===== config.mk =====
export PLATFORM = asap7
export DESIGN_NAME = sys_ctrl_rx
export DESIGN_NICKNAME = d
export VERILOG_FILES = /design/src/rtl/sys_ctrl_rx_pkg.sv /design/src/rtl/sys_ctrl_tx_seq.sv /design/src/rtl/sys_ctrl_rx.sv
export SDC_FILE = /design/constraint.sdc
export NUM_CORES = 1
export LEC_CHECK = 0
export ABC_CLOCK_PERIOD_IN_PS = 230
export BUFFER_PORTS_ARGS = -buffer_cell BUFx2_ASAP7_75t_R
export CORE_MARGIN = 0.5
export CORE_UTILIZATION = 48
export CORNER = BC
export CTS_BUF_LIST = BUFx4_ASAP7_75t_R
export DETAILED_ROUTE_END_ITERATION = 10
export GPL_TIMING_DRIVEN = 0
export PLACE_DENSITY = 0.81
export SETUP_SLACK_MARGIN = 2.0
export SLEW_MARGIN = 10
export SYNTH_ARGS = -nofsm -noshare
export SYNTH_HDL_FRONTEND = slang
export SYNTH_SLANG_ARGS = --single-unit
export TNS_END_PERCENT = 30

===== constraint.sdc =====
# times in ps, capacitances in fF
create_clock -name CLK -period 230 [get_ports CLK]
set_input_delay 23 -clock CLK [delete_from_list [all_inputs] [get_ports CLK]]
set_output_delay 23 -clock CLK [all_outputs]
set_load 1 [all_outputs]

===== src/rtl/sys_ctrl_rx_pkg.sv =====
// Shared definitions for the system-side command decoder: opcodes, FSM states, operand addresses.
// No logic of its own; latency and backpressure are defined by the modules that import it.
// Helper functions classify opcodes and the states in which incoming bytes are dropped.
package sys_ctrl_rx_pkg;

    // Frame opcodes (first byte of every command frame)
    localparam logic [7:0] OP_WRITE   = 8'hAA;
    localparam logic [7:0] OP_READ    = 8'hBB;
    localparam logic [7:0] OP_ALU_OPS = 8'hCC;
    localparam logic [7:0] OP_ALU_NOP = 8'hDD;

    // Register-file locations that receive the ALU operands
    localparam int ALU_A_ADDR = 0;
    localparam int ALU_B_ADDR = 1;

    // ALU function code width
    localparam int ALU_FUN_W = 4;

    typedef enum logic [3:0] {
        ST_IDLE     = 4'd0,
        ST_WR_ADDR  = 4'd1,
        ST_WR_DATA  = 4'd2,
        ST_RD_ADDR  = 4'd3,
        ST_RD_WAIT  = 4'd4,
        ST_ALU_A    = 4'd5,
        ST_ALU_B    = 4'd6,
        ST_ALU_FUN  = 4'd7,
        ST_ALU_WAIT = 4'd8,
        ST_TX_LO    = 4'd9,
        ST_TX_HI    = 4'd10
    } state_t;

    // True for the four recognised opcodes
    function automatic logic is_opcode(input logic [7:0] b);
        return (b == OP_WRITE) || (b == OP_READ) || (b == OP_ALU_OPS) || (b == OP_ALU_NOP);
    endfunction

    // States waiting on a result or on the transmitter: a received byte here is lost
    function automatic logic drops_bytes(input state_t s);
        return (s == ST_RD_WAIT) || (s == ST_ALU_WAIT) || (s == ST_TX_LO) || (s == ST_TX_HI);
    endfunction

endpackage


===== src/rtl/sys_ctrl_tx_seq.sv =====
// Transmit byte sequencer: holds one or two result bytes and presents them on tx_data/tx_valid.
// Latency: tx_valid rises the cycle after a load; next byte (or tx_valid low) the cycle after accept.
// Backpressure: tx_data/tx_valid frozen while tx_busy=1; a byte moves only when tx_valid & ~tx_busy.
module sys_ctrl_tx_seq #(
    parameter int DATA_WIDTH = 8
) (
    input  logic                    CLK,
    input  logic                    RST,
    input  logic                    ld_one,
    input  logic [DATA_WIDTH-1:0]   ld_one_dat,
    input  logic                    ld_two,
    input  logic [2*DATA_WIDTH-1:0] ld_two_dat,
    input  logic                    tx_busy,
    output logic [DATA_WIDTH-1:0]   tx_data,
    output logic                    tx_valid,
    output logic                    tx_acc
);

    logic [DATA_WIDTH-1:0] hi_q;
    logic                  hi_pend;

    // A byte leaves in any cycle where it is offered and the transmitter is free
    assign tx_acc = tx_valid && !tx_busy;

    // Load a new result, or step to the high byte / go idle after each accepted byte
    always_ff @(posedge CLK or posedge RST) begin
        if (RST) begin
            tx_data  <= '0;
            tx_valid <= 1'b0;
            hi_q     <= '0;
            hi_pend  <= 1'b0;
        end else if (ld_two) begin
            tx_data  <= ld_two_dat[DATA_WIDTH-1:0];
            hi_q     <= ld_two_dat[2*DATA_WIDTH-1:DATA_WIDTH];
            hi_pend  <= 1'b1;
            tx_valid <= 1'b1;
        end else if (ld_one) begin
            tx_data  <= ld_one_dat;
            hi_pend  <= 1'b0;
            tx_valid <= 1'b1;
        end else if (tx_acc) begin
            if (hi_pend) begin
                tx_data <= hi_q;
                hi_pend <= 1'b0;
            end else begin
                tx_valid <= 1'b0;
            end
        end
    end

endmodule


===== src/rtl/sys_ctrl_rx.sv =====
// Command decoder: turns framed rx bytes into register-file strobes, ALU starts and tx results.
// Latency: every strobe is registered, high one cycle after the accepting rx_valid/alu_valid/rf_rd_valid.
// Backpressure: none on rx (bytes arriving while waiting/transmitting are dropped with cmd_err); tx honours tx_busy.
module sys_ctrl_rx
    import sys_ctrl_rx_pkg::*;
#(
    parameter int DATA_WIDTH = 8,
    parameter int ADDR_WIDTH = 4
) (
    input  logic                    CLK,
    input  logic                    RST,
    input  logic [DATA_WIDTH-1:0]   rx_data,
    input  logic                    rx_valid,
    output logic [ADDR_WIDTH-1:0]   rf_addr,
    output logic                    rf_wr_en,
    output logic [DATA_WIDTH-1:0]   rf_wr_data,
    output logic                    rf_rd_en,
    input  logic [DATA_WIDTH-1:0]   rf_rd_data,
    input  logic                    rf_rd_valid,
    output logic                    alu_en,
    output logic [ALU_FUN_W-1:0]    alu_fun,
    output logic                    alu_clk_en,
    input  logic [2*DATA_WIDTH-1:0] alu_out,
    input  logic                    alu_valid,
    output logic [DATA_WIDTH-1:0]   tx_data,
    output logic                    tx_valid,
    input  logic                    tx_busy,
    output logic                    cmd_err
);

    state_t state, state_nxt;

    logic [7:0]            rx_op;
    logic [ADDR_WIDTH-1:0] rx_addr;
    logic [ADDR_WIDTH-1:0] wr_addr_q, wr_addr_nxt;
    logic [ADDR_WIDTH-1:0] rf_addr_nxt;
    logic [DATA_WIDTH-1:0] rf_wr_data_nxt;
    logic [ALU_FUN_W-1:0]  alu_fun_nxt;
    logic                  rf_wr_en_nxt, rf_rd_en_nxt, alu_en_nxt, alu_clk_en_nxt, cmd_err_nxt;
    logic                  ld_one, ld_two, tx_acc;

    assign rx_op   = rx_data[7:0];
    assign rx_addr = rx_data[ADDR_WIDTH-1:0];

    // State register; reset abandons any partial frame
    always_ff @(posedge CLK or posedge RST) begin
        if (RST) begin
            state <= ST_IDLE;
        end else begin
            state <= state_nxt;
        end
    end

    // Frame sequencing: advance on each received byte, result pulse or accepted tx byte
    always_comb begin
        state_nxt = state;
        unique case (state)
            ST_IDLE: begin
                if (rx_valid) begin
                    case (rx_op)
                        OP_WRITE:   state_nxt = ST_WR_ADDR;
                        OP_READ:    state_nxt = ST_RD_ADDR;
                        OP_ALU_OPS: state_nxt = ST_ALU_A;
                        OP_ALU_NOP: state_nxt = ST_ALU_FUN;
                        default:    state_nxt = ST_IDLE;
                    endcase
                end
            end
            ST_WR_ADDR:  if (rx_valid)    state_nxt = ST_WR_DATA;
            ST_WR_DATA:  if (rx_valid)    state_nxt = ST_IDLE;
            ST_RD_ADDR:  if (rx_valid)    state_nxt = ST_RD_WAIT;
            ST_RD_WAIT:  if (rf_rd_valid) state_nxt = ST_TX_HI;
            ST_ALU_A:    if (rx_valid)    state_nxt = ST_ALU_B;
            ST_ALU_B:    if (rx_valid)    state_nxt = ST_ALU_FUN;
            ST_ALU_FUN:  if (rx_valid)    state_nxt = ST_ALU_WAIT;
            ST_ALU_WAIT: if (alu_valid)   state_nxt = ST_TX_LO;
            ST_TX_LO:    if (tx_acc)      state_nxt = ST_TX_HI;
            ST_TX_HI:    if (tx_acc)      state_nxt = ST_IDLE;
            default:                      state_nxt = ST_IDLE;
        endcase
    end

    // Next values of the registered outputs; address/data/function hold when not updated
    always_comb begin
        rf_wr_en_nxt   = 1'b0;
        rf_rd_en_nxt   = 1'b0;
        alu_en_nxt     = 1'b0;
        alu_clk_en_nxt = 1'b0;
        cmd_err_nxt    = 1'b0;
        rf_addr_nxt    = rf_addr;
        rf_wr_data_nxt = rf_wr_data;
        alu_fun_nxt    = alu_fun;
        wr_addr_nxt    = wr_addr_q;
        ld_one         = 1'b0;
        ld_two         = 1'b0;
        unique case (state)
            ST_IDLE: begin
                if (rx_valid && !is_opcode(rx_op)) cmd_err_nxt = 1'b1;
            end
            ST_WR_ADDR: begin
                if (rx_valid) wr_addr_nxt = rx_addr;
            end
            ST_WR_DATA: begin
                if (rx_valid) begin
                    rf_wr_en_nxt   = 1'b1;
                    rf_addr_nxt    = wr_addr_q;
                    rf_wr_data_nxt = rx_data;
                end
            end
            ST_RD_ADDR: begin
                if (rx_valid) begin
                    rf_rd_en_nxt = 1'b1;
                    rf_addr_nxt  = rx_addr;
                end
            end
            ST_RD_WAIT: begin
                ld_one = rf_rd_valid;
            end
            ST_ALU_A: begin
                if (rx_valid) begin
                    rf_wr_en_nxt   = 1'b1;
                    rf_addr_nxt    = ADDR_WIDTH'(ALU_A_ADDR);
                    rf_wr_data_nxt = rx_data;
                end
            end
            ST_ALU_B: begin
                if (rx_valid) begin
                    rf_wr_en_nxt   = 1'b1;
                    rf_addr_nxt    = ADDR_WIDTH'(ALU_B_ADDR);
                    rf_wr_data_nxt = rx_data;
                end
            end
            ST_ALU_FUN: begin
                if (rx_valid) begin
                    alu_en_nxt     = 1'b1;
                    alu_fun_nxt    = rx_data[ALU_FUN_W-1:0];
                    alu_clk_en_nxt = 1'b1;
                end
            end
            ST_ALU_WAIT: begin
                // Keep the ALU clocked through the cycle that follows its result
                alu_clk_en_nxt = 1'b1;
                ld_two         = alu_valid;
            end
            default: begin
            end
        endcase
        // A byte arriving while a result is pending or being sent is lost
        if (rx_valid && drops_bytes(state)) cmd_err_nxt = 1'b1;
    end

    // Output and frame-context registers
    always_ff @(posedge CLK or posedge RST) begin
        if (RST) begin
            rf_addr    <= '0;
            rf_wr_en   <= 1'b0;
            rf_wr_data <= '0;
            rf_rd_en   <= 1'b0;
            alu_en     <= 1'b0;
            alu_fun    <= '0;
            alu_clk_en <= 1'b0;
            cmd_err    <= 1'b0;
            wr_addr_q  <= '0;
        end else begin
            rf_addr    <= rf_addr_nxt;
            rf_wr_en   <= rf_wr_en_nxt;
            rf_wr_data <= rf_wr_data_nxt;
            rf_rd_en   <= rf_rd_en_nxt;
            alu_en     <= alu_en_nxt;
            alu_fun    <= alu_fun_nxt;
            alu_clk_en <= alu_clk_en_nxt;
            cmd_err    <= cmd_err_nxt;
            wr_addr_q  <= wr_addr_nxt;
        end
    end

    sys_ctrl_tx_seq #(
        .DATA_WIDTH (DATA_WIDTH)
    ) u_tx_seq (
        .CLK        (CLK),
        .RST        (RST),
        .ld_one     (ld_one),
        .ld_one_dat (rf_rd_data),
        .ld_two     (ld_two),
        .ld_two_dat (alu_out),
        .tx_busy    (tx_busy),
        .tx_data    (tx_data),
        .tx_valid   (tx_valid),
        .tx_acc     (tx_acc)
    );

endmodule


===== asap7_excerpts/config.mk =====
# Some lines of asap7/config.mk
# The design's config.mk overrides what is set with ?=.
export DONT_USE_CELLS          = *x1p*_ASAP7* *xp*_ASAP7*
export DONT_USE_CELLS          += SDF* ICG*
export IO_PLACER_H             ?= M4
export IO_PLACER_V             ?= M5
export MIN_ROUTING_LAYER       ?= M2
export MIN_CLK_ROUTING_LAYER   ?= M4
export MAX_ROUTING_LAYER       ?= M7

===== asap7_excerpts/tech.lef =====
# Some lines of asap7/lef/asap7_tech_1x_201209.lef
LAYER M1
  TYPE ROUTING ;
  DIRECTION VERTICAL ;
  PITCH 0.036 ;
  WIDTH 0.018 ;
END M1
LAYER M2
  TYPE ROUTING ;
  DIRECTION HORIZONTAL ;
  WIDTH 0.018 ;
  PITCH 0.045 0.036 ;
END M2
LAYER M3
  TYPE ROUTING ;
  DIRECTION VERTICAL ;
  PITCH 0.036 ;
  WIDTH 0.018 ;
END M3
LAYER M4
  TYPE ROUTING ;
  DIRECTION HORIZONTAL ;
  PITCH 0.048 ;
  WIDTH 0.024 ;
END M4
LAYER M5
  TYPE ROUTING ;
  DIRECTION VERTICAL ;
  PITCH 0.048 ;
  WIDTH 0.024 ;
END M5
LAYER M6
  TYPE ROUTING ;
  DIRECTION HORIZONTAL ;
  PITCH 0.064 ;
  WIDTH 0.032 ;
END M6
LAYER M7
  TYPE ROUTING ;
  DIRECTION VERTICAL ;
  PITCH 0.064 ;
  WIDTH 0.032 ;
  TYPE ROUTING ;
  DIRECTION VERTICAL ;
END M7
# Some lines of asap7/lef/asap7sc7p5t_28_R_1x_220121a.lef
SITE asap7sc7p5t
  CLASS CORE ;
  SIZE 0.054 BY 0.270 ;
END asap7sc7p5t

===== asap7_excerpts/setRC.tcl =====
# Some lines of asap7/setRC.tcl
# kohm/um and fF/um, for estimates until the routed wires are extracted.
set_layer_rc -layer M2 -resistance 4.62311E-02 -capacitance 1.84542E-01
set_layer_rc -layer M3 -resistance 3.63251E-02 -capacitance 1.53955E-01
set_layer_rc -layer M4 -resistance 2.03083E-02 -capacitance 1.89434E-01
set_layer_rc -layer M5 -resistance 1.93005E-02 -capacitance 1.71593E-01
set_layer_rc -layer M6 -resistance 1.18619E-02 -capacitance 1.76146E-01
set_layer_rc -layer M7 -resistance 1.25311E-02 -capacitance 1.47030E-01
set_wire_rc -signal -resistance 3.23151E-02 -capacitance 1.73323E-01
set_wire_rc -clock -resistance 5.13971E-02 -capacitance 1.44549E-01

===== asap7_excerpts/cells.lib =====
/* An excerpt, not the whole library; the values are those that the flow read. It holds, for a
   selection of cell families, the type with the most total area after synthesis of run 1. It also
   covers part of the worst setup path after layout of run 1. Delay tables are given for some arcs
   of that path. Further tables are examples, with their first few index points only. All files have
   the units and conditions of the first. Everything else is left out. */
/* asap7/lib/NLDM/asap7sc7p5t_AO_RVT_FF_nldm_211120.lib.gz */
library (asap7sc7p5t_AO_RVT_FF_nldm_211120) {
  delay_model : table_lookup;
  capacitive_load_unit (1,ff);
  leakage_power_unit : "1pW";
  time_unit : "1ps";
  voltage_unit : "1V";
  nom_temperature : 0;
  nom_voltage : 0.77;
  operating_conditions (PVT_0P77V_0C) {
    process : 1;
    temperature : 0;
    voltage : 0.77;
  }
  cell (AO21x1_ASAP7_75t_R) {
    area : 0.08748;
    leakage_power () {
      value : 82.0151;
    }
    pin (Y) {
      direction : output;
      function : "(A1 * A2) + (B)";
      max_capacitance : 46.08;
    }
    pin (A1) {
      direction : input;
      capacitance : 0.620008;
    }
    pin (A2) {
      direction : input;
      capacitance : 0.634173;
    }
    pin (B) {
      direction : input;
      capacitance : 0.634463;
    }
  }
}
/* asap7/lib/NLDM/asap7sc7p5t_INVBUF_RVT_FF_nldm_220122.lib.gz */
library (asap7sc7p5t_INVBUF_RVT_FF_nldm_211120) {
  lu_table_template (delay_template_7x7_x1) {
    variable_1 : input_net_transition;
    variable_2 : total_output_net_capacitance;
  }
  cell (BUFx2_ASAP7_75t_R) {
    area : 0.0729;
    pin (Y) {
      direction : output;
      function : "A";
      max_capacitance : 92.16;
      timing () {
        related_pin : "A";
        timing_sense : positive_unate;
        timing_type : combinational;
        cell_rise (delay_template_7x7_x1) {
          index_1 ("5, 10, 20, 40, 80, 160, 320");
          index_2 ("1.44, 2.88, 5.76, 11.52, 23.04, 46.08, 92.16");
          values ( \
            "12.833, 15.1458, 19.2469, 27.0069, 42.2618, 72.6543, 133.354", \
            "14.375, 16.6819, 20.7855, 28.5441, 43.7948, 74.1835, 134.892", \
            "17.1077, 19.4002, 23.4934, 31.2509, 46.5124, 76.8973, 137.61", \
            "20.8177, 23.184, 27.2907, 35.1222, 50.3904, 80.7705, 141.482", \
            "25.6039, 28.1015, 32.3042, 40.0777, 55.4388, 85.8452, 146.558", \
            "31.6728, 34.398, 38.8072, 46.5747, 61.8341, 92.0182, 152.527", \
            "38.4882, 41.6179, 46.4592, 54.3858, 69.8277, 100.137, 160.306" \
          );
        }
      }
    }
    pin (A) {
      direction : input;
      capacitance : 0.577042;
    }
  }
  cell (INVx1_ASAP7_75t_R) {
    area : 0.04374;
    leakage_power () {
      value : 32.6162;
    }
    pin (Y) {
      direction : output;
      function : "!A";
      max_capacitance : 46.08;
    }
    pin (A) {
      direction : input;
      capacitance : 0.683716;
    }
  }
}
/* asap7/lib/NLDM/asap7sc7p5t_OA_RVT_FF_nldm_211120.lib.gz */
library (asap7sc7p5t_OA_RVT_FF_nldm_211120) {
  power_lut_template (power_template_7x7_x1) {
    variable_1 : input_transition_time;
    variable_2 : total_output_net_capacitance;
  }
  cell (OA21x2_ASAP7_75t_R) {
    area : 0.10206;
    leakage_power () {
      value : 118.393;
    }
    pin (Y) {
      direction : output;
      function : "(A1 * B) + (A2 * B)";
      max_capacitance : 92.16;
      internal_power () {
        related_pin : "B";
        when : "(!A1 * A2)";
        rise_power (power_template_7x7_x1) {
          index_1 ("5, 10, 20");
          index_2 ("1.44, 2.88, 5.76");
          values ( \
            "0.2211, 0.231332, 0.242734", \
            "0.215092, 0.224645, 0.236653", \
            "0.210249, 0.217085, 0.221296" \
          );
        }
      }
    }
    pin (A1) {
      direction : input;
      capacitance : 0.618357;
    }
    pin (A2) {
      direction : input;
      capacitance : 0.64849;
    }
    pin (B) {
      direction : input;
      capacitance : 0.636321;
    }
  }
}
/* asap7/lib/NLDM/asap7sc7p5t_SIMPLE_RVT_FF_nldm_211120.lib.gz */
library (asap7sc7p5t_SIMPLE_RVT_FF_nldm_250407) {
  lu_table_template (delay_template_7x7) {
    variable_1 : input_net_transition;
    variable_2 : total_output_net_capacitance;
  }
  cell (NAND2x1_ASAP7_75t_R) {
    area : 0.08748;
    cell_leakage_power : 73.0228;
    leakage_power () {
      value : 73.0228;
    }
    pin (Y) {
      direction : output;
      function : "(!A) + (!B)";
      max_capacitance : 46.08;
      timing () {
        related_pin : "A";
        timing_sense : negative_unate;
        timing_type : combinational;
        cell_fall (delay_template_7x7) {
          index_1 ("5, 10, 20, 40, 80, 160, 320");
          index_2 ("0.72, 1.44, 2.88, 5.76, 11.52, 23.04, 46.08");
          values ( \
            "5.66927, 7.16922, 10.1039, 15.9125, 27.5107, 50.6501, 96.9405", \
            "6.52672, 8.19198, 11.166, 17.006, 28.6087, 51.7564, 98.1068", \
            "7.63134, 9.55224, 12.9468, 19.0134, 30.6546, 53.8143, 100.117", \
            "8.94421, 11.3913, 15.4823, 22.4075, 34.6387, 57.8623, 104.193", \
            "9.953, 13.2663, 18.6856, 27.2252, 41.2865, 65.868, 112.31", \
            "9.6086, 14.2916, 21.6946, 33.1222, 50.7565, 79.1378, 128.274", \
            "6.20106, 12.6839, 22.9249, 38.5928, 61.92, 97.5273, 154.559" \
          );
        }
      }
    }
    pin (A) {
      direction : input;
      capacitance : 1.07898;
    }
    pin (B) {
      direction : input;
      capacitance : 1.08055;
    }
  }
  cell (OR4x1_ASAP7_75t_R) {
    area : 0.10206;
    pin (Y) {
      direction : output;
      function : "(A) + (B) + (C) + (D)";
      max_capacitance : 46.08;
      timing () {
        related_pin : "D";
        timing_sense : positive_unate;
        timing_type : combinational;
        cell_fall (delay_template_7x7) {
          index_1 ("5, 10, 20, 40, 80, 160, 320");
          index_2 ("0.72, 1.44, 2.88, 5.76, 11.52, 23.04, 46.08");
          values ( \
            "25.4774, 28.3551, 33.0621, 40.9857, 55.1036, 82.0395, 135.341", \
            "26.2724, 29.148, 33.85, 41.7729, 55.8902, 82.8226, 136.125", \
            "27.7786, 30.6621, 35.3639, 43.2724, 57.4055, 84.3501, 137.654", \
            "30.1552, 33.0999, 37.8695, 45.8455, 59.9948, 86.9274, 140.229", \
            "33.5614, 36.5843, 41.473, 49.6212, 63.9987, 91.0379, 144.367", \
            "39.403, 42.5948, 47.7187, 56.1561, 70.6351, 97.8213, 151.307", \
            "50.4451, 53.9127, 59.4377, 68.282, 83.3181, 110.779, 164.325" \
          );
        }
      }
    }
    pin (A) {
      direction : input;
      capacitance : 0.65693;
    }
    pin (B) {
      direction : input;
      capacitance : 0.613645;
    }
    pin (C) {
      direction : input;
      capacitance : 0.612334;
    }
    pin (D) {
      direction : input;
      capacitance : 0.630443;
    }
  }
}
/* asap7/lib/NLDM/asap7sc7p5t_SEQ_RVT_FF_nldm_220123.lib */
library (asap7sc7p5t_SEQ_RVT_FF_nldm_220123) {
  power_lut_template (passive_power_template_7x1) {
    variable_1 : input_transition_time;
  }
  cell (DFFASRHQNx1_ASAP7_75t_R) {
    area : 0.37908;
    leakage_power () {
      value : 190.671;
    }
    pin (QN) {
      direction : output;
      function : "IQN";
      max_capacitance : 46.08;
    }
    pin (CLK) {
      direction : input;
      capacitance : 0.503152;
      internal_power () {
        when : "(!D * !RESETN * !SETN * !QN)";
        rise_power (passive_power_template_7x1) {
          index_1 ("5, 10, 20");
          values ( \
            "0.3345, 0.32966, 0.324972" \
          );
        }
      }
    }
    pin (D) {
      direction : input;
      capacitance : 0.623429;
    }
    pin (RESETN) {
      direction : input;
      capacitance : 0.802909;
    }
    pin (SETN) {
      direction : input;
      capacitance : 1.16446;
    }
    ff (IQN,IQNN) {
      clear : "!SETN";
      clocked_on : "CLK";
      next_state : "!D";
      preset : "!RESETN";
    }
  }
}

Word-level counts from Yosys, hierarchy flattened
Cells that the tools add are included.

Flip-flop bits (word level): 47. Output and inout port bits: 30. Logic and storage cells: 101.

Mux-type cells: 38. Equality and inequality tests: 26. Reduce and logical (&&, ||, !) cells: 23.

Operator list (number): 4-bit two-way mux (14); 4-bit case mux with 11 select lines (1); 8-bit equality test (second input constant) (4); 8-bit two-way mux (4); 2-bit inequality test (second input constant) (11); 4-bit by 3-bit equality test with 1-bit output (second input constant) (4); 1-bit two-way mux (16); 4-bit case mux with 4 select lines (1); 4-bit equality test (second input constant) (3); 3-bit case mux with 4 select lines (1); 11-bit AND reduction (1); 2-bit AND reduction (5); 4-bit by 2-bit equality test with 1-bit output (second input constant) (2); 1-bit logical OR (6); 3-bit nonzero test (2); 5-bit AND reduction (1); 4-bit by 1-bit equality test with 1-bit output (second input constant) (1); 4-bit logical NOT (1); 4-bit nonzero test (1); 1-bit logical AND (3); 3-bit inequality test (second input constant) (1); 3-bit OR reduction (1); 1-bit logical NOT (2); 1-bit case mux with 2 select lines (1).

Depth between registers and ports, before layout
Gate-level depths: netlist of run 1.

Word-level depth: 9. Depth in mapped cells: 9. Gate-level depth less buffers: 6.

By module
A second synthesis of run 1 with hierarchy kept.

Cell total of the unflattened synthesis: 266. Area, all modules: 37.092 µm².

By module, submodules not included: sys_ctrl_rx (area each 24.115 µm², cells each 179, seq. area each 10.993 µm², times used 1); sys_ctrl_tx_seq (area each 12.976 µm², cells each 87, seq. area each 6.823 µm², times used 1).

Least setup slack after synthesis of run 1
Ideal clock, no wire load.

Path type: reg2reg. Start: reg state[1]. End: reg u_tx_seq.tx_data[0]. Buffers on the path: 4. Arrival time: 181.3 ps. Data required time: 214.7 ps. Path slack: 33.4 ps. Stages on the path, launching flop included: 10. Cell sequence: DFFASRHQNx1 > BUFx6f > AND2x4 > AND4x1 > BUFx6f > OR3x1 > BUFx6f > BUFx12f > OAI21x1 > OAI22x1.

Cells in the longest elaborated chain, start to end: 4. Elaborated cells between the ends (all ways): 9. Classes of those cells: eq/ne: 2; mux: 4; reduce/logical: 3.

Ends and longest elaborated chain: start: declaration (line sys_ctrl_rx.sv:31) `state_t state, state_nxt;`; start signal: assignment (line sys_ctrl_rx.sv:50) `state <= state_nxt;`; 4-bit by 3-bit equality test with 1-bit output / 4-bit equality test (equally long branches) (line sys_ctrl_rx.sv:96) `unique case (state)`; 1-bit two-way mux (line sys_ctrl_rx.sv:96); 3-bit nonzero test (no line) / 8-bit two-way mux (equally long branches); 2-bit AND reduction (no line) / 8-bit two-way mux (equally long branches); end signal: assignment (line sys_ctrl_tx_seq.sv:33) `tx_data <= ld_two_dat[DATA_WIDTH-1:0];`; end signal: assignment (line sys_ctrl_tx_seq.sv:38) `tx_data <= ld_one_dat;`; end signal: assignment (line sys_ctrl_tx_seq.sv:43) `tx_data <= hi_q;`; end: declaration (line sys_ctrl_tx_seq.sv:14) `output logic [DATA_WIDTH-1:0] tx_data,`.

Parallel ways exist; a longest one is shown, timed or not. A chain may end at the register's enable or synchronous reset.

Worst setup path after layout of run 1
Start: reg state[0]. End: reg u_tx_seq.tx_data[0].

Same word-level chain as after synthesis.

The excerpt's cells in the synthesized netlist of run 1
Instances and area: DFFASRHQNx1 (number 47, total area 17.817 µm²); OA21x2 (number 31, total area 3.164 µm²); NAND2x1 (number 35, total area 3.062 µm²); INVx1 (number 48, total area 2.100 µm²); AO21x1 (number 14, total area 1.225 µm²); BUFx2 (number 8, total area 0.583 µm²); OR4x1 (number 3, total area 0.306 µm²); other types (24) (number 86, total area 9.944 µm²); all cells (number 272, total area 38.200 µm²).

Slew, load and delay along the final worst setup path of run 1
Loads are pin plus wire capacitance. Wire resistance can move a delay away from a plain table lookup.

Path type: reg2reg. Launch clock arrival: 42.7 ps.

Arcs: DFFASRHQNx1 (arc CLK -> QN, edge in and out rise -> rise, wire delay to the input 0.0 ps, input slew 19.2 ps, load capacitance 2.49 fF, cell delay 48.7 ps, output arrival 91.3 ps); BUFx2 (arc A -> Y, edge in and out rise -> rise, wire delay to the input 0.1 ps, input slew 25.2 ps, load capacitance 8.93 fF, cell delay 28.4 ps, output arrival 119.9 ps); NAND2x1 (arc A -> Y, edge in and out rise -> fall, wire delay to the input 0.6 ps, input slew 30.7 ps, load capacitance 2.15 fF, cell delay 12.3 ps, output arrival 132.8 ps); OR4x1 (arc D -> Y, edge in and out fall -> fall, wire delay to the input 0.2 ps, input slew 15.6 ps, load capacitance 4.65 fF, cell delay 39.1 ps, output arrival 172.1 ps); BUFx3 (arc A -> Y, edge in and out fall -> fall, wire delay to the input 0.5 ps, input slew 31.6 ps, load capacitance 9.10 fF, cell delay 26.3 ps, output arrival 198.9 ps); OA211x2 (arc C -> Y, edge in and out fall -> fall, wire delay to the input 1.3 ps, input slew 20.3 ps, load capacitance 1.29 fF, cell delay 31.7 ps, output arrival 232.0 ps); OAI22x1 (arc B1 -> Y, edge in and out fall -> rise, wire delay to the input 0.1 ps, input slew 10.7 ps, load capacitance 0.85 fF, cell delay 10.7 ps, output arrival 242.9 ps).

Arrival time: 243.0 ps. Data required time: 259.8 ps. Path slack: 16.8 ps.

==> summary.md, run 1 <==
| Metric | Value |
|---|---|
| CTS tree | built |
| Hold WS | 0.289 ps |
| Clock tree buffer depth | 2 |
| Critical-path cell list | BUFx2 > NAND2x1 > OR4x1 > BUFx3 > OA211x2 > OAI22x1 |
| Die height | 9.92 um |
| Maximum vdd drop | 9.01 mV |
| Die area | 98.4 um^2 |
| Largest net degree at the start of global routing | 48 |
| Slew @ Worst Pin | 153 ps |
| Syn Area/Cell | 0.140 um^2 |
| Rows | 32 |
| Area grow syn2layout | 29.0% |
| CP max-delay cell | DFFASRHQNx1 |
| Core Region | 76.5 um^2 |
| TritonRoute pass-1 iters | 2 |
| Leakage | 24.8 nW |
| R2R setup slack | 17 ps |
| Power Density | 34900 nW/um^2 |
| HPWL Detailed | 526 um |
| Vias | 2865 |
| Worst-skew pair later-pin latency | 43 ps |
| Number of global-route vias before repair | 2769 |
| CP Buf/Inv Count | 2 |
| Seq/Total Area, Yosys | 46.6% |
| Most used DFF post-synth | DFFASRHQNx1 |
| Post-Syn Area | 38.2 um^2 |
| IO Pins | 68 |
| Synthesis-stage register bit count | 47 |
| Diodes inserted | 0 |
| Total GRT Usage | 9.38% |
| DRC | 0 |
| Data required, critical path | 260 ps |
| Max stage delay on crit path | 49 ps |
| # clock sinks | 47 |
| Total grt overflow | 0 |
| Setup repair bufs after CTS | 0 |
| CP Data Arrival Time | 243 ps |
| HP Class | in -> reg |
| Setup Crit Path Kind | reg -> reg |
| First-pass GRT wire length | 1220 um |
| Fin nets | 451 |
| Gpl congestion | 0.554 |
| Final setup fails | 0 |
| Fin. Hold Viols | 0 |
| Run status | completed |
| Period utilization | 92.7% |
| Area after DPL | 46.9 um^2 |
| Fmax | 4.69 GHz |
| Max-slew headroom | 52.1% |
| Design area | 49.3 um^2 |
| TNS Setup | 0 ps |
| Final WL | 706 um |
| Die width | 9.92 um |
| CTS Buf Count | 5 |
| RSZ-0062 raised after global routing | false |
| Max FO, Critical Path | 10 |
| CP Launch Type | register |
| Yosys synthesis warning count | 1 |
| Starting Density | 49.9% |
| PortBufs | 66 |
| Max Cap Viol | 0 |
| Root Buffer | BUFx4 |
| Worst-path clk slew | 19 ps |
| Tot Pwr | 1.72 mW |
| Async S/R FF share, synth | 100% |
| Final Max Slew Viols | 0 |
| Family with the most delay on the worst path | buffers and inverters |
| Vias per inst | 5.99 |
| Synth Instances | 272 |
| Post-DRT Antenna Nets | 0 |
| Iteration-0 DRC count of the detailed router | 104 |
| Period minus WS final | 213 ps |
| CP Capture Type | register |
| Htree depth | 2 |
| Post-layout util | 64.4% |
| Share of layout cells above drive strength 1 | 42.3% |
| WL/cell | 1.48 um |
| Clock skew | 2.30 ps |
| Unique masters post-synth | 31 |
-- final cells by class --
class                           instances  area, um^2
Inverter                               49        2.17
Tap cell                               64        1.87
Sequential cell                        47        17.8
Clock buffer                            6       0.612
Fill cell                             418        27.3
Tie cell                               47        2.06
Buffer                                 16        1.66
Clock inverter                          2       0.146
Multi-Input combinational cell        159        16.5
Timing Repair Buffer                   88        6.42
-- cells in the final DEF, fill, tap and decap left out, types with 6 or more instances in the layout --
master	instances
INVx1	47
OAI21x1	8
BUFx2	96
OAI22x1	8
BUFx4	6
AND2x2	6
TIEHIx1	47
NAND2x1	35
OA21x2	31
OR3x1	6
AO21x1	14
DFFASRHQNx1	47
OA211x2	11
-- flip-flops by register name, indices dropped and copies added (netlist names), 4 cells and up --
| signal | cells |
|---|---|
| u_tx_seq.tx_data | 8 |
| state | 4 |
| rf_addr | 4 |
| wr_addr_q | 4 |
| rf_wr_data | 8 |
| u_tx_seq.hi_q | 8 |
| alu_fun | 4 |
-- power breakdown --
part	total [mW]	switching, mW	leakage [nW]	internal (mW)
Sequential	0.616	0.0893	5.57	0.526
Clock	0.165	0.0979	0.554	0.0668
Combinational	0.937	0.432	18.6	0.505
-- layer usage --
layer | wire [um] | global-route usage (%)
M7 | 0 | 0
M6 | 0 | 0
M5 | 22 | 2.28
M4 | 71 | 2.61
M3 | 351 | 18.8
M2 | 261 | 22.2
-- stage by stage --
step | instances | setup WS (ps)
after floorplan | 318 | 33.4
after global routing | 478 | 12.1
final | 478 | 16.8
after global placement | 448 | 23.8
after CTS | 478 | 19.7
after detailed placement | 448 | 22.4
-- cell families after synthesis --
| kind of cell | share of synthesized area (%) |
|---|---|
| DFF | 46.6 |
| and+or+nand+nor | 16.8 |
| other | 0.115 |
| buffers and inverters | 10.0 |
| AOI/OAI and AO/OA | 25.2 |
| xor gates and xnor gates | 1.26 |
-- synthesized netlist by cell type, drive strengths merged, types with 2 or more instances --
| master | number | area [um^2] |
|---|---|---|
| INV | 49 | 2.16 |
| NAND2 | 35 | 3.06 |
| OA211 | 11 | 1.28 |
| OA222 | 3 | 0.525 |
| OA21 | 31 | 3.16 |
| DFFASRHQN | 47 | 17.8 |
| AND4 | 5 | 0.510 |
| NOR2 | 4 | 0.350 |
| AOI21 | 4 | 0.467 |
| OR4 | 3 | 0.306 |
| AND2 | 7 | 0.671 |
| AO32 | 2 | 0.233 |
| BUF | 16 | 1.66 |
| OR3 | 6 | 0.525 |
| OAI22 | 8 | 1.17 |
| AO22 | 2 | 0.262 |
| XNOR2 | 3 | 0.481 |
| AO21 | 14 | 1.22 |
| OR2 | 5 | 0.437 |
| OAI21 | 8 | 0.933 |
| AND3 | 5 | 0.437 |
-- path summary, 6_finish.rpt --
| path | startpoint | end | cells after the start |
|---|---|---|---|
| min in group asynchronous | RST | u_tx_seq.tx_data[0] | 2 |
| min reg2reg | u_tx_seq.tx_data[3] | u_tx_seq.tx_data[3] | 1 |
| min | rx_data[0] | rf_wr_data[0] | 2 |
| max | state[0] | u_tx_seq.tx_data[0] | 6 |
| max in group asynchronous | RST | rf_wr_data[5] | 2 |
| max reg2reg | state[0] | u_tx_seq.tx_data[0] | 6 |
-- what timing repair did --
| item | 4_1_cts | 5_1_grt |
|---|---|---|
| gates resized for setup | 0 | 0 |
| hold buffers | 22 | 0 |
| hold endpoints to repair | 22 | 0 |
(Power assumes the default switching activity.)
==> inputs of run 2 (changes only) <==
--- a/config.mk
+++ b/config.mk
@@ -13,8 +13,9 @@
 export CTS_BUF_LIST = BUFx4_ASAP7_75t_R
 export DETAILED_ROUTE_END_ITERATION = 10
 export GPL_TIMING_DRIVEN = 0
-export PLACE_DENSITY = 0.81
+export PLACE_DENSITY = 0.73
 export SETUP_SLACK_MARGIN = 2.0
+export SKIP_CTS_REPAIR_TIMING = 1
 export SLEW_MARGIN = 10
 export SYNTH_ARGS = -nofsm -noshare
 export SYNTH_HDL_FRONTEND = slang
==> run 2 against run 1 <==
Against the previous run:
- cell count up 0.21%
- critical path depth rose by 3
- clock skew up 1.0 ps
- sequential share of layout area barely moved
- utilization increased by 0.076 points
- largest power group unchanged
- global-route usage shrank 0.58 points
- first-iteration DRC count is 62% lower
- critical path type unchanged
- worst hold slack improved by 2.0 ps
- clock power is essentially flat
- final area increased by 0.12%
- largest cell class unchanged
- via count is 1.5% higher
- non-clock buffer count increased by 1
==> summary.md, run 2 (same netlist as run 1, synthesis figures left out) <==
| Metric | Value |
|---|---|
| RSZ-0062 raised after global routing | false |
| Design area | 49.3 um^2 |
| M2 wire length | 267 um |
| Crit-path most repeated cell | BUFx6f |
| Max stage delay on crit path | 45 ps |
| Max FO, Critical Path | 10 |
| HPWL Detailed | 525 um |
| M3 WL post-DR | 335 um |
| Reg power frac | 35.8% |
| Maximum vdd drop | 6.95 mV |
| CP Data Arrival Time | 244 ps |
| CTS tree | built |
| Die area | 98.4 um^2 |
| Clock tree buffer depth | 2 |
| Rows | 32 |
| Vias | 2908 |
| Period minus WS final | 214 ps |
| Period utilization | 92.9% |
| Total grt overflow | 0 |
| TNS Setup | 0 ps |
| Data required, critical path | 260 ps |
| Finished Layout Cells | 479 |
| Fin. Hold Viols | 0 |
| Leakage | 24.8 nW |
| Dpl ws | 22.2 ps |
| Post-layout util | 64.5% |
| Largest net degree at the start of global routing | 48 |
| Area taken by multi-input logic gates | 16.5 um^2 |
| Diodes inserted | 0 |
| Switch share | 36.4% |
| Clock skew | 3.30 ps |
| M4 Routed Length | 60 um |
| Leading cell types in the layout, fill and taps excluded | BUFx2, INVx1, DFFASRHQNx1, TIEHIx1, NAND2x1 |
| Fmax | 4.68 GHz |
| CP max-delay cell | DFFASRHQNx1 |
| Reg-to-reg critical path startpoint | state[1] |
| Final setup fails | 0 |
| Gate power share | 54.6% |
| Core Region | 76.5 um^2 |
| Max-slew headroom | 52.4% |
| Area after DPL | 46.9 um^2 |
| CP Launch Type | register |
| Slew @ Worst Pin | 152 ps |
| Area grow syn2layout | 29.1% |
| Placed cells | 448 |
| Post-DRT Antenna Nets | 0 |
| CTS Buf Count | 5 |
| Internal Power | 1.09 mW |
| Die width | 9.92 um |
| Root Buffer | BUFx4 |
| DRC | 0 |
| Most common cell after layout, fill and taps aside | BUFx2 |
| Cells on worst reg2reg path | 9 |
| Number of global-route vias before repair | 2634 |
| # clock sinks | 47 |
| Hold path start | rx_data[5] |
| Hold Path End | rf_wr_data[5] |
| Die height | 9.92 um |
| Starting Density | 49.9% |
| Layout fillers | 478 |
| Hold Path Depth | 4 |
| Vias per inst | 6.07 |
| Power Density | 34800 nW/um^2 |
| Worst-path clk slew | 21 ps |
| R2R setup slack | 16 ps |
| CP Capture Type | register |
| Max Cap Viol | 0 |
| HP Class | in -> reg |
| Reg2reg end | u_tx_seq.tx_data[0] |
| First-pass GRT wire length | 1120 um |
| Total GRT Usage | 8.79% |
| Share of layout cells above drive strength 1 | 42.4% |
| IO Pins | 68 |
| Worst Setup Slack, final | 16.3 ps |
| TritonRoute pass-1 iters | 3 |
| PortBufs | 66 |
| Hold WS | 2.33 ps |
| Htree depth | 2 |
| Clk network pwr share | 9.6% |
| Run status | completed |
| Tot Pwr | 1.71 mW |
| Largest regs | rf_wr_data x8, u_tx_seq.hi_q x8, u_tx_seq.tx_data x8 |
| Worst-skew pair later-pin latency | 44 ps |
| Gpl congestion | 0.572 |
| Fin nets | 452 |
| Final WL | 693 um |
| Final Max Slew Viols | 0 |
| Critical-path cell list | BUFx6f > AND2x4 > AND4x1 > BUFx6f > OR3x1 > BUFx6f > BUFx12f > OAI21x1 > OAI22x1 |
| Setup Crit Path Kind | reg -> reg |
| Register area | 17.8 um^2 |
| WL/cell | 1.45 um |
| Switching pwr | 0.623 mW |
| Iteration-0 DRC count of the detailed router | 40 |
## run 2: area by class of cell
| type | count | share of cell area [%] |
|---|---|---|
| well taps | 64 | 3.78 |
| repair buffers | 89 | 13.2 |
| flip-flops and latches | 47 | 36.1 |
| multi-input cells | 159 | 33.5 |
| clock inverters | 3 | 0.473 |
| inverters | 49 | 4.40 |
| clock buffers | 5 | 1.03 |
| plain buffers | 16 | 3.37 |
| tie cells | 47 | 4.17 |
## run 2: how the worst max path moves through the flow
stage | start | endpoint | slack [ps] | cells past startpoint
global route | state[1] | u_tx_seq.tx_data[0] | 12 | 9
global placement | state[0] | u_tx_seq.tx_data[3] | 24 | 6
CTS | state[1] | u_tx_seq.tx_data[0] | 19 | 9
detailed placement | state[1] | u_tx_seq.tx_data[0] | 22 | 9
finish | state[1] | u_tx_seq.tx_data[0] | 16 | 9
floorplan | state[1] | u_tx_seq.tx_data[0] | 33 | 9
## run 2: critical path, delay by kind of cell, from the launching register on
kind            cells  cell delay [ps]
buf+inv             4               69
flops               1               45
compound gates      2               21
simple gates        3               57
## run 2: layer usage
layer	vias up	share of wire, %	global-route usage [%]
M3	171	48	17.1
M4	53	8.7	2.28
M5	0	4.3	2.71
M1	1138	-	-
M6	0	0	0
M2	1546	39	21.1
M7	-	0	0
## run 2: power groups by stage
stage | sequential [mW] | combinational (mW) | clock, mW
after floorplan | 0.616 | 0.753 | 0
after global placement | 0.624 | 0.920 | 0
after detailed placement | 0.626 | 0.927 | 0
after CTS | 0.616 | 0.929 | 0.167
after global routing | 0.621 | 0.980 | 0.175
final | 0.614 | 0.937 | 0.164
==> inputs of run 3 (changes only) <==
--- a/config.mk
+++ b/config.mk
@@ -7,6 +7,7 @@
 export LEC_CHECK = 0
 export ABC_CLOCK_PERIOD_IN_PS = 230
 export BUFFER_PORTS_ARGS = -buffer_cell BUFx2_ASAP7_75t_R
+export CORE_ASPECT_RATIO = 0.7
 export CORE_MARGIN = 0.5
 export CORE_UTILIZATION = 48
 export CORNER = BC
==> run 3 against run 2 <==
Against the previous run:
- cell count fell by 1.5%
- non-clock buffer count rose by 3
- sequential power barely moved
- power rose by 1.3%
- maximum frequency barely moved
- routed wire length rose by 11%
- clock-buffer cell count rose by 1
- critical path depth fell by 3
- clock power barely moved
- critical endpoint is now u_tx_seq.tx_data[4]
- largest cell class unchanged
- largest power group unchanged
- highest routed layer is now M6
==> summary.md, run 3 (same netlist as run 1, synthesis figures left out) <==
| Metric | Value |
|---|---|
| CTS Buf Count | 5 |
| Fin. Hold Viols | 0 |
| Area grow syn2layout | 29.8% |
| Worst path depth | 6 |
| Core Region | 77.2 um^2 |
| First-pass GRT wire length | 1220 um |
| CP Buf/Inv Count | 2 |
| IO Pins | 68 |
| # clock sinks | 47 |
| Hold Path Depth | 4 |
| Number of global-route vias before repair | 2645 |
| Slew @ Worst Pin | 84.9 ps |
| Maximum vdd drop | 11.2 mV |
| HP Class | in -> reg |
| Family with the most delay on the worst path | buffers and inverters |
| Max-slew headroom | 73.5% |
| Clock skew | 2.37 ps |
| Diodes inserted | 0 |
| Hold WS | 3.85 ps |
| Largest regs | rf_wr_data x8, u_tx_seq.hi_q x8, u_tx_seq.tx_data x8 |
| Most common cell after layout, fill and taps aside | BUFx2 |
| Die height | 8.46 um |
| Dpl ws | 20.4 ps |
| Max stage delay on crit path | 49 ps |
| Final setup fails | 0 |
| Root Buffer | BUFx4 |
| PortBufs | 66 |
| Leakage | 25.3 nW |
| TNS Setup | 0 ps |
| Max FO, Critical Path | 10 |
| Fin nets | 455 |
| TritonRoute pass-1 iters | 2 |
| Total grt overflow | 0 |
| Worst Setup Slack, final | 16.4 ps |
| Layout fillers | 431 |
| Largest net degree at the start of global routing | 21 |
| Cells on worst reg2reg path | 6 |
| Post-DRT Antenna Nets | 0 |
| M4 Routed Length | 82 um |
| Max Cap Viol | 0 |
| Final WL | 772 um |
| Die width | 11.7 um |
| Period minus WS final | 214 ps |
| Post-layout util | 64.3% |
| Clock tree buffer depth | 2 |
| Htree depth | 2 |
| M2 wire length | 319 um |
| Rows | 27 |
| Share of layout cells above drive strength 1 | 42.6% |
| CP max-delay cell | DFFASRHQNx1 |
| CP Capture Type | register |
| Vias per inst | 6.48 |
| Fmax | 4.68 GHz |
| Period utilization | 92.9% |
| Gpl congestion | 0.562 |
| Top sig layer | M6 |
| Worst-path clk slew | 20 ps |
| Starting Density | 49.5% |
| Setup Crit Path Kind | reg -> reg |
| Data required, critical path | 261 ps |
| HPWL Detailed | 591 um |
| Total GRT Usage | 9.65% |
| Worst-skew pair later-pin latency | 43 ps |
| Iteration-0 DRC count of the detailed router | 97 |
| CTS tree | built |
| CP Launch Type | register |
| Final Max Slew Viols | 0 |
| Critical-path cell list | BUFx2 > NAND2x1 > OR4x1 > BUFx3 > OA211x2 > OAI22x1 |
| RSZ-0062 raised after global routing | false |
| M3 WL post-DR | 333 um |
| Leading cell types in the layout, fill and taps excluded | BUFx2, INVx1, DFFASRHQNx1, TIEHIx1, NAND2x1 |
| Power Density | 35000 nW/um^2 |
| Vias | 3060 |
| CP Data Arrival Time | 245 ps |
| Die area | 98.7 um^2 |
| DRC | 0 |
| Run status | completed |
| WL/cell | 1.64 um |
## run 3: changes by cell type in the layout (fill, tap and decap cells not counted), sizes merged
cell | before | now
BUF | 110 | 114
INV | 52 | 51
## run 3: area by class of cell
type	instances	area, um^2	area share [%]
Buffer	16	1.66	3.35
Inverter	49	2.16	4.35
Multi-Input combinational cell	159	16.5	33.3
Clock buffer	6	0.612	1.23
Timing Repair Buffer	92	7.06	14.2
Sequential cell	47	17.8	35.9
Clock inverter	2	0.146	0.294
Tie cell	47	2.06	4.14
Tap cell	54	1.57	3.17
## run 3: tightest hold or removal path: stages
cell,delay [ps]
BUFx2,10
BUFx2,13
OAI21x1,9
OAI22x1,6
## run 3: per-stage QoR
step                instance area [um^2]  total power, mW  std cells
floorplan                           40.2             1.37        318
global placement                    46.6             1.55        438
detailed placement                  47.1             1.57        440
CTS                                 47.9             1.73        448
global route                        49.6             1.79        472
finish                              49.6             1.74        472
## run 3: path summary, 6_finish.rpt
check	start	slack, ps	endpoint
max	state[0]	16	u_tx_seq.tx_data[4]
min	alu_out[4]	4	u_tx_seq.tx_data[4]
max reg2reg	state[0]	16	u_tx_seq.tx_data[4]
min reg2reg	u_tx_seq.tx_data[1]	39	u_tx_seq.tx_data[1]
max in group asynchronous	RST	160	wr_addr_q[1]
min in group asynchronous	RST	7	rf_wr_data[4]
## run 3: report_power, final
group / total (mW) / switching (mW) / internal (mW)
clock: 0.167 / 0.0999 / 0.0668
sequential: 0.616 / 0.0906 / 0.526
combinational: 0.953 / 0.445 / 0.509
## run 3: routing by layer
| layer | vias to the layer above | GRT usage (%) |
|---|---|---|
| M1 | 1144 | - |
| M2 | 1651 | 25.7 |
| M3 | 208 | 16.3 |
| M4 | 55 | 2.94 |
| M5 | 2 | 2.77 |
| M6 | 0 | 0 |
| M7 | - | 0 |
